File: src/rtl/alu_sequencer.sv
// Issue controller for the ALU: arm with an idle function, issue, wait for wout, write back.
// Optional ISSUE timeout with error write-back when ALU_SEQ_TIMEOUT_EN is defined.
`ifndef OPP_WIDTH
  `define OPP_WIDTH 4
`endif
`ifndef REG_WIDTH
  `define REG_WIDTH 8
`endif
`ifndef DEC
  `define DEC 3
`endif

module alu_sequencer #(
  parameter int unsigned            TIMEOUT  = 8,
  parameter logic [`OPP_WIDTH-1:0]  NOP_FUNC = '1
) (
  input  logic                  phi1,
  input  logic                  reset,
  input  logic                  flush,
  input  logic                  req_valid,
  output logic                  req_ready,
  input  logic [`OPP_WIDTH-1:0] req_func,
  input  logic [`REG_WIDTH-1:0] req_a,
  input  logic [`REG_WIDTH-1:0] req_b,
  input  logic                  req_carry,
  input  logic [`REG_WIDTH-1:0] req_status,
  input  logic [1:0]            req_dest,
  output logic [`REG_WIDTH-1:0] alu_a,
  output logic [`REG_WIDTH-1:0] alu_b,
  output logic [`OPP_WIDTH-1:0] alu_func,
  output logic                  alu_carry_in,
  output logic                  alu_dec_mode,
  output logic [`REG_WIDTH-1:0] alu_status_in,
  input  logic [`REG_WIDTH-1:0] alu_dout,
  input  logic [`REG_WIDTH-1:0] alu_status_out,
  input  logic                  alu_wout,
  output logic                  wb_valid,
  output logic [`REG_WIDTH-1:0] wb_data,
  output logic [`REG_WIDTH-1:0] wb_status,
  output logic [1:0]            wb_dest,
  output logic                  wb_err,
  output logic                  busy
);

  typedef enum logic [1:0] {IDLE, ARM, ISSUE, WB} state_t;

  // Counter saturates at the timeout count; only cnt>=1 matters when the timeout is disabled.
  localparam logic [7:0] CNT_LAST = 8'(TIMEOUT - 1);

  state_t                state_q, state_d;
  logic [7:0]            issue_cnt_q, issue_cnt_d;
  logic [`OPP_WIDTH-1:0] func_q, func_d;
  logic [`REG_WIDTH-1:0] a_q, a_d, b_q, b_d, status_q, status_d;
  logic                  carry_q, carry_d;
  logic [1:0]            dest_q, dest_d;
  logic [`OPP_WIDTH-1:0] alu_func_q, alu_func_d;
  logic                  wb_valid_q, wb_valid_d;
  logic [`REG_WIDTH-1:0] wb_data_q, wb_data_d, wb_status_q, wb_status_d;
  logic [1:0]            wb_dest_q, wb_dest_d;
  logic                  wb_err_q, wb_err_d;
  logic                  busy_q, busy_d;

  always_comb begin
    state_d     = state_q;
    issue_cnt_d = issue_cnt_q;
    func_d      = func_q;
    a_d         = a_q;
    b_d         = b_q;
    carry_d     = carry_q;
    status_d    = status_q;
    dest_d      = dest_q;
    wb_data_d   = wb_data_q;
    wb_status_d = wb_status_q;
    wb_dest_d   = wb_dest_q;
    wb_err_d    = wb_err_q;
    if (flush) begin
      state_d = IDLE;
    end else begin
      unique case (state_q)
        IDLE: begin
          if (req_valid) begin
            func_d   = req_func;
            a_d      = req_a;
            b_d      = req_b;
            carry_d  = req_carry;
            status_d = req_status;
            dest_d   = req_dest;
            state_d  = ARM;
          end
        end
        ARM: begin
          issue_cnt_d = '0;
          state_d     = ISSUE;
        end
        ISSUE: begin
          if (issue_cnt_q != CNT_LAST) issue_cnt_d = issue_cnt_q + 8'd1;
          if ((issue_cnt_q != '0) && alu_wout) begin
            wb_data_d   = alu_dout;
            wb_status_d = alu_status_out;
            wb_dest_d   = dest_q;
            wb_err_d    = 1'b0;
            state_d     = WB;
          end
`ifdef ALU_SEQ_TIMEOUT_EN
          else if (issue_cnt_q == CNT_LAST) begin
            wb_data_d   = '0;
            wb_status_d = status_q;
            wb_dest_d   = dest_q;
            wb_err_d    = 1'b1;
            state_d     = WB;
          end
`endif
        end
        WB: state_d = IDLE;
        default: state_d = IDLE;
      endcase
    end
    wb_valid_d = (state_d == WB);
    busy_d     = (state_d != IDLE);
    alu_func_d = ((state_d == ISSUE) || (state_d == WB)) ? func_d : NOP_FUNC;
  end

  always_ff @(posedge phi1 or posedge reset) begin
    if (reset) begin
      state_q     <= IDLE;
      issue_cnt_q <= '0;
      func_q      <= NOP_FUNC;
      a_q         <= '0;
      b_q         <= '0;
      carry_q     <= 1'b0;
      status_q    <= '0;
      dest_q      <= '0;
      alu_func_q  <= NOP_FUNC;
      wb_valid_q  <= 1'b0;
      wb_data_q   <= '0;
      wb_status_q <= '0;
      wb_dest_q   <= '0;
      wb_err_q    <= 1'b0;
      busy_q      <= 1'b0;
    end else begin
      state_q     <= state_d;
      issue_cnt_q <= issue_cnt_d;
      func_q      <= func_d;
      a_q         <= a_d;
      b_q         <= b_d;
      carry_q     <= carry_d;
      status_q    <= status_d;
      dest_q      <= dest_d;
      alu_func_q  <= alu_func_d;
      wb_valid_q  <= wb_valid_d;
      wb_data_q   <= wb_data_d;
      wb_status_q <= wb_status_d;
      wb_dest_q   <= wb_dest_d;
      wb_err_q    <= wb_err_d;
      busy_q      <= busy_d;
    end
  end

  assign req_ready     = (state_q == IDLE) && !reset;
  assign alu_a         = a_q;
  assign alu_b         = b_q;
  assign alu_func      = alu_func_q;
  assign alu_carry_in  = carry_q;
  assign alu_dec_mode  = status_q[`DEC];
  assign alu_status_in = status_q;
  assign wb_valid      = wb_valid_q;
  assign wb_data       = wb_data_q;
  assign wb_status     = wb_status_q;
  assign wb_dest       = wb_dest_q;
`ifdef ALU_SEQ_TIMEOUT_EN
  assign wb_err        = wb_err_q;
`else
  assign wb_err        = 1'b0;
`endif
  assign busy          = busy_q;

endmodule
File: config.mk
export PLATFORM = ihp-sg13g2
export DESIGN_NAME = alu_sequencer
export DESIGN_NICKNAME = d
export VERILOG_FILES = /design/src/rtl/alu_sequencer.sv
export SDC_FILE = /design/constraint.sdc
export NUM_CORES = 1
export LEC_CHECK = 0
export BUFFER_PORTS_ARGS = -buffer_cell sg13g2_buf_4
export CAP_MARGIN = 20
export CORE_UTILIZATION = 40
export CTS_BUF_LIST = sg13g2_buf_16
export CTS_CLUSTER_DIAMETER = 50
export DETAILED_ROUTE_END_ITERATION = 10
export PLACE_DENSITY = 0.71
export SLEW_MARGIN = 20
export SYNTH_ARGS = -nofsm -noshare
export SYNTH_HDL_FRONTEND = slang
export SYNTH_SLANG_ARGS = --single-unit
File: constraint.sdc
create_clock -name phi1 -period 1.9 [get_ports phi1]
set_clock_uncertainty 0.1 [all_clocks]
set_input_delay 0.475 -clock phi1 [delete_from_list [all_inputs] [get_ports phi1]]
set_output_delay 0.475 -clock phi1 [all_outputs]
set_load 0.005 [all_outputs]
# After elaboration in Yosys (flattened, before gate mapping)
# Index checks and enable logic that the tools add are counted.
# op_classes
add_sub_neg,1
n_eq_ne,7
mux,10
bitwise,1
reduce_logical,11
# op_table
op,n
4-bit two-way mux,4
8-bit case mux with 2 select lines,1
3-bit AND reduction,3
8-bit by 1-bit adder with 8-bit output (second input constant),1
2-bit equality test (second input constant),4
8-bit two-way mux,1
8-bit by 3-bit inequality test with 1-bit output (second input constant),1
2-bit case mux with 4 select lines,1
8-bit nonzero test,1
2-bit two-way mux,3
2-bit nonzero test,2
2-bit by 1-bit equality test with 1-bit output (second input constant),1
1-bit logical AND,2
2-bit zero test,1
2-bit inequality test (second input constant),1
1-bit zero test,1
1-bit logical OR,1
1-bit NOT,1
# totals
regBits,65
inputBits,52
word_cells,44

# Longest topological paths before layout
# Gate-level depths: netlist of the first run.
# logic_depth
ltp_word,8
depth_mapped,7
ltp_nobuf,4

# Least setup slack after synthesis of the first run
# OpenSTA, ideal clock, no wires.
# synth_timing
path_kind,input -> register
start,input flush
end,"register status_q[3], in the netlist alu_status_in[3]"
arrival_time_ps,1015
t_required_ps,1682
setup_slack_ps,667
path_stages,5
path_buffers,2
path_cell_list,nor2_2 nand3_1 buf_2 buf_4 mux2_1
# synth_via
elab_chain_cells,2
# synth_lines
element,line_no,text
"start, declared",19,"input logic flush,"
1-bit NOT (no line),n/a,
3-bit AND reduction (no line),n/a,
"end signal, assigned",147,status_q <= status_d;
"end, declared",53,"logic [`REG_WIDTH-1:0] a_q, a_d, b_q, b_d, status_q, status_d;"
# Every way passes these cells.
# A chain may end at the register's enable or synchronous reset.

# Final worst setup path of the first run
# layout_timing
start,register issue_cnt_q[5]
end,"register wb_status_q[1], in the netlist wb_status[1]"
# layout_via
elab_chain_cells,3
# layout_lines
element,line_no,text
"start, declared",51,"logic [7:0] issue_cnt_q, issue_cnt_d;"
"start signal, assigned",142,issue_cnt_q <= issue_cnt_d;
8-bit nonzero test,97,if ((issue_cnt_q != '0) && alu_wout) begin
1-bit logical AND,97,
3-bit AND reduction (no line),n/a,
"end signal, assigned",152,wb_status_q <= wb_status_d;
"end, declared",58,"logic [`REG_WIDTH-1:0] wb_data_q, wb_data_d, wb_status_q, wb_status_d;"
# Every way passes these cells.

==> results.py, run 1 <==
metrics = {
    "yosys": {
        "ys.flop_type": "dfrbpq_1",
        "synth_seq_cells": 65,
        "synth_top_cells_by_area": "dfrbpq_1 66%, mux2_1 17%, buf_8 2.0%",
        "synth_top_cell_by_area": "dfrbpq_1",
        "yosysUniqueCellTypes": 24,
        "synth_top_area_share_pct": 65.9,
        "synth_common_cells": "65 x dfrbpq_1, 45 x mux2_1, 12 x inv_1",
        "netlist_instances": 195,
        "yosysWarnings": 1,
        "synth.most_common_cell": "dfrbpq_1",
        "syn-cell-area_mm2": 0.00483,
        "syn_nets": 247,
        "seq_area_frac_synth_pct": 65.9,
        "avgSynthCellArea_um2": 24.8,
    },
    "power": {
        "power.switching_mw": 0.910,
        "vdd_drop_max_uv": 6260,
        "powerDensity_mw_per_mm2": 729,
        "leakagePower_nw": 345,
        "power.internal_mw": 4.32,
        "p_sw_share_pct": 17.4,
        "combPwrFrac_pct": 16.2,
        "p_seq_share_pct": 49.2,
        "clockPowerShare_pct": 34.6,
    },
    "detailed_routing": {
        "routed_via_density": 5.35,
        "final_antenna_net_count": 0,
        "routedWlPerCell_um": 26.7,
        "vias": 1818,
        "drc": 0,
        "drtPass1Iterations": 4,
        "routed_wl_um": 9060,
        "drt_iter0_drc": 63,
    },
    "status": {
        "violations": "fanout limit",
        "status": "finished with violations",
    },
    "clocking": {
        "cts_root_buffer": "buf_16",
        "cts.path.max_buffers": 2,
        "clk_latency_ns": 0.21,
        "h-tree-depth": 4,
        "clkTransAtPathRegs_ns": 0.02,
        "cts_setup_buffers": 0,
        "cts_sinks": 65,
        "cts_resized": 0,
        "cts_tree": "done",
        "numCtsBuffers": 17,
        "ctsHoldBuffers": 0,
    },
    "sta": {
        "fin_ws_ns": 0.520,
        "slew_violations": 0,
        "finalSetupViolations": 0,
        "rsz0062_at_grt": "false",
        "drv_fanout": 1,
        "fmaxAchievable_ghz": 0.724,
        "worst_pin_slew_ns": 0.300,
        "min_period_ns": 1.38,
        "slew_headroom_pct": 88.1,
        "finalHoldViolCount": 0,
        "final.setup.tns_ns": 0,
        "period_share_pct": 72.7,
    },
    "floorplan": {
        "die_w_um": 145,
        "coreArea_mm2": 0.0116,
        "dieArea_mm2": 0.0210,
        "ios": 104,
        "rows": 28,
        "start_util_pct": 41.7,
        "well_tap_count": 0,
        "fp.dieH_um": 145,
    },
    "critical_path": {
        "cp.arrival_ns": 1.37,
        "cp-start-kind": "flop",
        "path_class": "flop to flop",
        "path_cells": "nor4_1, and2_1, a21o_2, buf_1, mux2_1",
        "cp_slowest_cell": "dfrbpq_1",
        "path_delay_family": "simple AND/OR/NAND/NOR gates",
        "crit_required_ns": 1.89,
        "cp_max_fo": 8,
        "worst-path-buf-inv": 1,
        "cp-end-kind": "flop",
        "slowest_delay_ns": 0.23,
    },
    "cells_and_area": {
        "final_cells": 340,
        "final_util_pct": 62.0,
        "diodes": 0,
        "area_delta_synth_final_pct": 48.5,
        "num-nets-final": 379,
        "fill_cells": 560,
        "drive_gt1_share_pct": 37.4,
    },
    "placed_design": {
        "portBuffers": 102,
        "dp.final_hpwl_um": 7150,
        "dp_cells": 308,
        "dp_slack_ns": 0.389,
        "gp_congestion": 0.540,
    },
    "global_route": {
        "grt_overflow_total": 0,
        "grt_max_degree": 17,
        "groute.usage.overall_pct": 6.28,
        "antenna_found_initial": 0,
        "grt_pass1_wl_um": 14200,
        "grt_pass1_vias": 2049,
    },
    "min_path": {
        "hold_path_class": "flop to flop",
    },
    "job": {
        "cap_violations": 0,
    },
}
-- routing by layer --
| layer | up-vias | routed length, µm | track usage [%] |
|---|---|---|---|
| Metal4 | 0 | 100 | 0.109 |
| Metal3 | 17 | 4080 | 9.94 |
| Metal1 | 1000 | - | - |
| Metal2 | 801 | 4880 | 15.8 |
| Metal5 | - | 0 | 0 |
-- final timing paths --
path	end	startpoint	cells after the start	slack [ns]
setup / recovery	wb_status[1]$_DFFE_PP0P_	issue_cnt_q[5]$_DFFE_PP0P_	5	0.52
hold / removal	alu_func[2]$_DFF_PP1_	func_q[2]$_DFF_PP1_	1	0.17
setup reg to reg	wb_status[1]$_DFFE_PP0P_	issue_cnt_q[5]$_DFFE_PP0P_	5	0.52
hold reg to reg	alu_func[2]$_DFF_PP1_	func_q[2]$_DFF_PP1_	1	0.17
max in group asynchronous	alu_status_in[1]$_DFFE_PP0P_	reset	4	0.81
min in group asynchronous	issue_cnt_q[3]$_DFFE_PP0P_	reset	2	0.44
-- cells in the final DEF (no fill, tap or decap) --
cell type    n
buf_4      103
dfrbpq_1    65
mux2_1      45
inv_1       26
buf_1       18
buf_16      17
nand2_1      9
and2_1       8
o21ai_1      8
a21oi_1      7
nand3_1      5
nor4_1       5
nor2_1       5
xnor2_1      3
a21o_1       3
nor2_2       2
nor3_1       2
buf_2        2
nor4_2       1
nand4_1      1
a221oi_1     1
a21o_2       1
nand3b_1     1
inv_2        1
tielo        1
-- sequential cells by signal (all words and copies together), names as in the netlist --
signal	flops
dest_q	2
wb_status	8
alu_func	4
wb_dest	2
func_q	4
state_q	2
wb_valid	1
alu_a	8
alu_carry_in	1
busy	1
issue_cnt_q	8
wb_data	8
alu_b	8
alu_status_in	8
-- worst reg2reg max path, stage delays in order (launching register included) --
cell and delay, ns:
dfrbpq_1 0.23, nor4_1 0.15, and2_1 0.18, a21o_2 0.17, buf_1 0.22, mux2_1 0.22
-- cell families (layout without fill, tap and decap cells) --
logic type                count (synthesis)  in the layout  synth area share, %
AOI/OAI and AO/OA                        20             20                 4.20
DFF                                      65             65                 65.9
xor gates and xnor gates                  3              3                0.901
and+or+nand+nor                          39             39                 7.43
muxes                                    45             45                 16.9
other                                     1              1                0.150
buffers and inverters                    22            167                 4.54
-- layout make-up --
cell class                 count  area [µm²]  share of cell area, %
sequential                    65        3180                   44.4
timing repair buffer         123        1640                   22.9
multi-input combinational    107        1420                   19.8
clock buffer                  17         771                   10.7
clock inverter                15        81.6                   1.14
inverter                      12        67.1                  0.935
tie                            1        7.26                  0.101
-- per-stage QoR --
stage          power [mW]  hold WS, ns  area, µm²
6_report             5.23        0.168       7180
5_1_grt              5.46        0.185       7180
4_1_cts              5.29        0.169       7180
3_5_place_dp         3.46        0.164       6330
3_3_place_gp         3.44        0.161       6330
2_1_floorplan        2.89        0.155       4840
-- power by group through the flow --
stage	registers (mW)	logic, mW	clock network [mW]
2_1_floorplan	2.55	0.332	0
3_3_place_gp	2.59	0.852	0
3_5_place_dp	2.60	0.861	0
4_1_cts	2.58	0.868	1.84
5_1_grt	2.62	0.926	1.91
6_report	2.58	0.846	1.81
Power figures use the tool's default switching activity.
==> run 2: changes to the inputs <==
Settings changed: PLACE_DENSITY 0.71 to 0.68.
Clock period 1.9 ns to 1.44 ns, I/O delays scaled along.
==> run 2 against run 1 <==
  * The run still ends with fanout limit unresolved
  * Die area is the same
  * Via count grew 1.3%
  * Critical path depth is the same
  * Count of clock-buffer cells in the layout is the same
  * Sequential cell count is the same
  * Cell area grew 0.68%
  * Sequential share of layout area shrank 0.30 points
  * Setup slack lost 0.42 ns
  * Combinational power grew 32%
  * Global-route usage shrank 0.20 points
==> results.py, run 2 (same netlist as run 1, synthesis figures left out) <==
metrics = {
    "critical_path": {
        "rr_endpoint": "wb_status[7]$_DFFE_PP0P_",
        "cp-start-kind": "flop",
        "cp-end-kind": "flop",
        "cp.arrival_ns": 1.32,
        "cp_max_fo": 8,
        "crit_end": "wb_status[7]$_DFFE_PP0P_",
        "reg2reg_slack_ns": 0.10,
        "crit_required_ns": 1.43,
        "reg2reg_depth": 5,
        "startpoint": "issue_cnt_q[3]$_DFFE_PP0P_",
        "path_class": "flop to flop",
        "reg2reg_from": "issue_cnt_q[3]$_DFFE_PP0P_",
    },
    "sta": {
        "drv_fanout": 1,
        "period_share_pct": 92.8,
        "rsz0062_at_grt": "false",
        "finalSetupViolations": 0,
        "fin_ws_ns": 0.104,
        "slew_headroom_pct": 89.8,
        "finalHoldViolCount": 0,
        "worst_pin_slew_ns": 0.256,
        "min_period_ns": 1.34,
        "slew_violations": 0,
        "fmaxAchievable_ghz": 0.748,
        "final.setup.tns_ns": 0,
    },
    "status": {
        "status": "finished with violations",
        "violations": "fanout limit",
    },
    "floorplan": {
        "well_tap_count": 0,
        "dieArea_mm2": 0.0210,
        "coreArea_mm2": 0.0116,
        "start_util_pct": 41.7,
        "rows": 28,
        "die_w_um": 145,
        "ios": 104,
        "fp.dieH_um": 145,
    },
    "detailed_routing": {
        "vias": 1842,
        "drt_iter0_drc": 78,
        "routed_wl_um": 8990,
        "drc": 0,
        "routedWlPerCell_um": 26.3,
        "final_antenna_net_count": 0,
        "drtPass1Iterations": 4,
        "routed_via_density": 5.39,
    },
    "cells_and_area": {
        "final_common_cell": "buf_4",
        "num-nets-final": 381,
        "final_cells": 342,
        "drive_gt1_share_pct": 38.6,
        "final_util_pct": 62.4,
        "area_delta_synth_final_pct": 49.5,
        "diodes": 0,
        "final_cell_mix": "105 x buf_4, 65 x dfrbpq_1, 45 x mux2_1",
    },
    "power": {
        "vdd_drop_max_uv": 13800,
        "leakagePower_nw": 345,
        "powerDensity_mw_per_mm2": 956,
    },
    "clocking": {
        "clkTransAtPathRegs_ns": 0.02,
        "cts.path.max_buffers": 2,
        "clk_latency_ns": 0.21,
        "ctsHoldBuffers": 0,
        "h-tree-depth": 4,
        "cts_setup_buffers": 0,
        "cts_root_buffer": "buf_16",
        "cts_tree": "done",
        "cts_sinks": 65,
        "numCtsBuffers": 17,
        "cts_resized": 0,
    },
    "global_route": {
        "grt_overflow_total": 0,
        "grt_max_degree": 17,
        "antenna_found_initial": 0,
        "groute.usage.overall_pct": 6.08,
        "grt_pass1_wl_um": 13900,
        "grt_pass1_vias": 2063,
    },
    "placed_design": {
        "dp_cells": 310,
        "portBuffers": 102,
        "dp_slack_ns": 0.0961,
        "dp.final_hpwl_um": 7200,
        "gp_congestion": 0.535,
    },
    "job": {
        "cap_violations": 0,
    },
    "min_path": {
        "hold_path_class": "flop to flop",
    },
}
## run 2: routing by layer
layer,wire length (µm),share of wire (%),vias to the layer above,GRT usage [%]
Metal1,-,-,1006,-
Metal2,4630,52,817,14.5
Metal3,4290,48,19,10.3
Metal4,61,0.68,0,0
Metal5,0,0,-,0
## run 2: worst max-delay path, cell delays in order (launching register included)
cell	delay, ns
dfrbpq_1	0.21
nor4_1	0.17
and2_1	0.19
a21o_2	0.21
buf_4	0.16
mux2_1	0.17
## run 2: final cells by class
type / count / area [µm²]
clock inverters: 15 / 81.6
clock buffers: 17 / 771
tie cells: 1 / 7.26
repair buffers: 125 / 1690
multi-input cells: 107 / 1420
fillers: 543 / 4360
inverters: 12 / 67.1
flip-flops and latches: 65 / 3180
## run 2: report_power, final
| group | switching, mW | total [mW] | internal (mW) |
|---|---|---|---|
| clock network | 0.653 | 2.38 | 1.73 |
| registers | 0.218 | 3.41 | 3.19 |
| logic | 0.324 | 1.12 | 0.794 |
| total | 1.19 | 6.91 | 5.71 |
## run 2: worst min-delay path by stage
| stage | start | end | slack [ns] | cells past startpoint |
|---|---|---|---|---|
| detailed placement | func_q[2]$_DFF_PP1_ | alu_func[2]$_DFF_PP1_ | 0.16 | 1 |
| finish | func_q[0]$_DFF_PP1_ | alu_func[0]$_DFF_PP1_ | 0.17 | 1 |
| CTS | func_q[2]$_DFF_PP1_ | alu_func[2]$_DFF_PP1_ | 0.17 | 1 |
| global placement | func_q[2]$_DFF_PP1_ | alu_func[2]$_DFF_PP1_ | 0.16 | 1 |
| floorplan | func_q[0]$_DFF_PP1_ | alu_func[0]$_DFF_PP1_ | 0.15 | 1 |
| global route | func_q[2]$_DFF_PP1_ | alu_func[2]$_DFF_PP1_ | 0.18 | 1 |
## run 2: metrics by stage
stage / hold WS [ns] / power (mW) / instance area, µm²
2_1_floorplan: 0.155 / 3.81 / 4840
6_report: 0.167 / 6.91 / 7230
5_1_grt: 0.179 / 7.19 / 7230
3_3_place_gp: 0.161 / 4.55 / 6370
4_1_cts: 0.171 / 6.99 / 7230
3_5_place_dp: 0.164 / 4.58 / 6370
==> run 3: changes to the inputs <==
Settings changed: BUFFER_PORTS_ARGS -buffer_cell sg13g2_buf_4 to -buffer_cell sg13g2_buf_2, CORE_UTILIZATION 40 to 50, PLACE_DENSITY 0.68 to 0.79.
==> run 3 against run 2 <==
  * The run still ends with fanout limit unresolved
  * Via count decreased by 0.16%
  * Critical path depth unchanged
  * Setup slack better by 0.012 ns
  * Non-clock buffer count up 2
  * Clock power about the same
  * Power fell by 3.5%
  * Die area is 15% lower
  * Global-route usage up 1.3 points
  * Largest cell class unchanged
  * Highest routed layer unchanged
==> results.py, run 3 (same netlist as run 1, synthesis figures left out) <==
metrics = {
    "sta": {
        "fmaxAchievable_ghz": 0.755,
        "fin_ws_ns": 0.116,
        "final.setup.tns_ns": 0,
        "min_period_ns": 1.32,
        "slew_headroom_pct": 89.2,
        "drv_fanout": 1,
        "slew_violations": 0,
        "rsz0062_at_grt": "false",
        "finalSetupViolations": 0,
        "worst_pin_slew_ns": 0.270,
        "finalHoldViolCount": 0,
        "period_share_pct": 92.0,
    },
    "global_route": {
        "grt_overflow_total": 0,
        "grt_max_degree": 17,
        "grt_pass1_wl_um": 13900,
        "groute.usage.overall_pct": 7.33,
        "grt_pass1_vias": 2089,
        "antenna_found_initial": 0,
    },
    "placed_design": {
        "dp.final_hpwl_um": 6930,
        "gp_congestion": 0.563,
        "portBuffers": 102,
        "dp_cells": 312,
        "dp_slack_ns": 0.0259,
    },
    "floorplan": {
        "dieArea_mm2": 0.0178,
        "rows": 25,
        "start_util_pct": 52.2,
        "fp.dieH_um": 133,
        "coreArea_mm2": 0.00925,
        "well_tap_count": 0,
        "die_w_um": 133,
        "ios": 104,
    },
    "clocking": {
        "cts_sinks": 65,
        "h-tree-depth": 4,
        "clk_latency_ns": 0.21,
        "clkTransAtPathRegs_ns": 0.02,
        "cts.path.max_buffers": 2,
        "cts_setup_buffers": 0,
        "cts_resized": 0,
        "cts_tree": "done",
        "numCtsBuffers": 17,
        "cts_root_buffer": "buf_16",
        "ctsHoldBuffers": 0,
    },
    "critical_path": {
        "cp-end-kind": "flop",
        "crit_end": "wb_data[1]$_DFFE_PP0P_",
        "cp_max_fo": 8,
        "reg2reg_from": "issue_cnt_q[3]$_DFFE_PP0P_",
        "reg2reg_slack_ns": 0.12,
        "cp_slowest_cell": "dfrbpq_1",
        "cp-start-kind": "flop",
        "cp.arrival_ns": 1.31,
        "reg2reg_depth": 5,
        "path_cells": "nor4_1, and2_1, a21o_2, buf_2, mux2_1",
        "rr_endpoint": "wb_data[1]$_DFFE_PP0P_",
        "slowest_delay_ns": 0.22,
        "path_class": "flop to flop",
        "crit_required_ns": 1.43,
        "startpoint": "issue_cnt_q[3]$_DFFE_PP0P_",
    },
    "power": {
        "power.switching_mw": 1.18,
        "leakagePower_nw": 223,
        "power.internal_mw": 5.49,
        "p_sw_share_pct": 17.7,
        "combPwrFrac_pct": 13.5,
        "p_seq_share_pct": 50.8,
        "vdd_drop_max_uv": 7760,
        "clockPowerShare_pct": 35.6,
        "powerDensity_mw_per_mm2": 998,
    },
    "cells_and_area": {
        "final_common_cell": "buf_2",
        "diodes": 0,
        "area_delta_synth_final_pct": 38.3,
        "final_cells": 344,
        "num-nets-final": 383,
        "final_cell_mix": "105 x buf_2, 65 x dfrbpq_1, 45 x mux2_1",
        "fill_cells": 386,
        "seq_area_mm2": 0.00318,
        "multi_input_area_mm2": 0.00142,
        "drive_gt1_share_pct": 38.1,
    },
    "detailed_routing": {
        "routed_via_density": 5.35,
        "routed_wl_um": 8980,
        "drt_iter0_drc": 76,
        "vias": 1839,
        "routedWlPerCell_um": 26.1,
        "drtPass1Iterations": 4,
        "final_antenna_net_count": 0,
        "drc": 0,
    },
    "job": {
        "cap_violations": 0,
    },
    "min_path": {
        "hold_path_class": "flop to flop",
    },
    "status": {
        "violations": "fanout limit",
        "status": "finished with violations",
    },
}
run 3: cell types whose count changed in the layout (fill, tap and decap cells not counted):
| cell | delta |
|---|---|
| buf_4 | -102 |
| buf_2 | +101 |
| buf_1 | +3 |
run 3: power by group through the flow:
stage / logic, mW / clock network, mW / registers [mW]
floorplan: 0.439 / 0 / 3.37
global placement: 0.894 / 0 / 3.40
detailed placement: 0.913 / 0 / 3.41
CTS: 0.922 / 2.40 / 3.40
global route: 0.999 / 2.48 / 3.45
finish: 0.903 / 2.37 / 3.39
run 3: per-stage QoR:
step	area [µm²]	total power, mW	util [%]	hold WS (ns)
6_report	6680	6.67	72.2	0.164
5_1_grt	6680	6.92	72.2	0.176
4_1_cts	6680	6.72	72.2	0.165
3_5_place_dp	5830	4.32	63.0	0.160
3_3_place_gp	5830	4.30	63.0	0.160
2_1_floorplan	4840	3.81	-	0.155
run 3: area by class of cell:
class	instances	area share (%)
Inverter	12	1.00
Tie cell	1	0.109
Multi-Input combinational cell	107	21.3
Clock inverter	15	1.22
Clock buffer	17	11.5
Timing Repair Buffer	127	17.2
Sequential cell	65	47.6
run 3: worst min path at each step:
stage / from / slack, ns / to / cells after the start
2_1_floorplan: func_q[0]$_DFF_PP1_ / 0.15 / alu_func[0]$_DFF_PP1_ / 1
3_3_place_gp: func_q[1]$_DFF_PP1_ / 0.16 / alu_func[1]$_DFF_PP1_ / 1
3_5_place_dp: func_q[1]$_DFF_PP1_ / 0.16 / alu_func[1]$_DFF_PP1_ / 1
4_1_cts: func_q[1]$_DFF_PP1_ / 0.16 / alu_func[1]$_DFF_PP1_ / 1
5_1_grt: func_q[1]$_DFF_PP1_ / 0.18 / alu_func[1]$_DFF_PP1_ / 1
6_report: func_q[1]$_DFF_PP1_ / 0.16 / alu_func[1]$_DFF_PP1_ / 1
run 3: layer usage:
metal / wire [µm] / share of wire [%] / global-route usage (%) / vias up
Metal3: 4140 / 46 / 12.1 / 8
Metal5: 0 / 0 / 0 / -
Metal4: 22 / 0.25 / 0 / 0
Metal1: - / - / - / 1012
Metal2: 4810 / 54 / 17.8 / 819
run 3: worst max-delay path, delay by kind of cell, from the launching register on:
kind,cells,cell delay [ns]
compound gates,1,0.18
mux,1,0.19
buf+inv,1,0.16
flops,1,0.22
simple gates,2,0.35
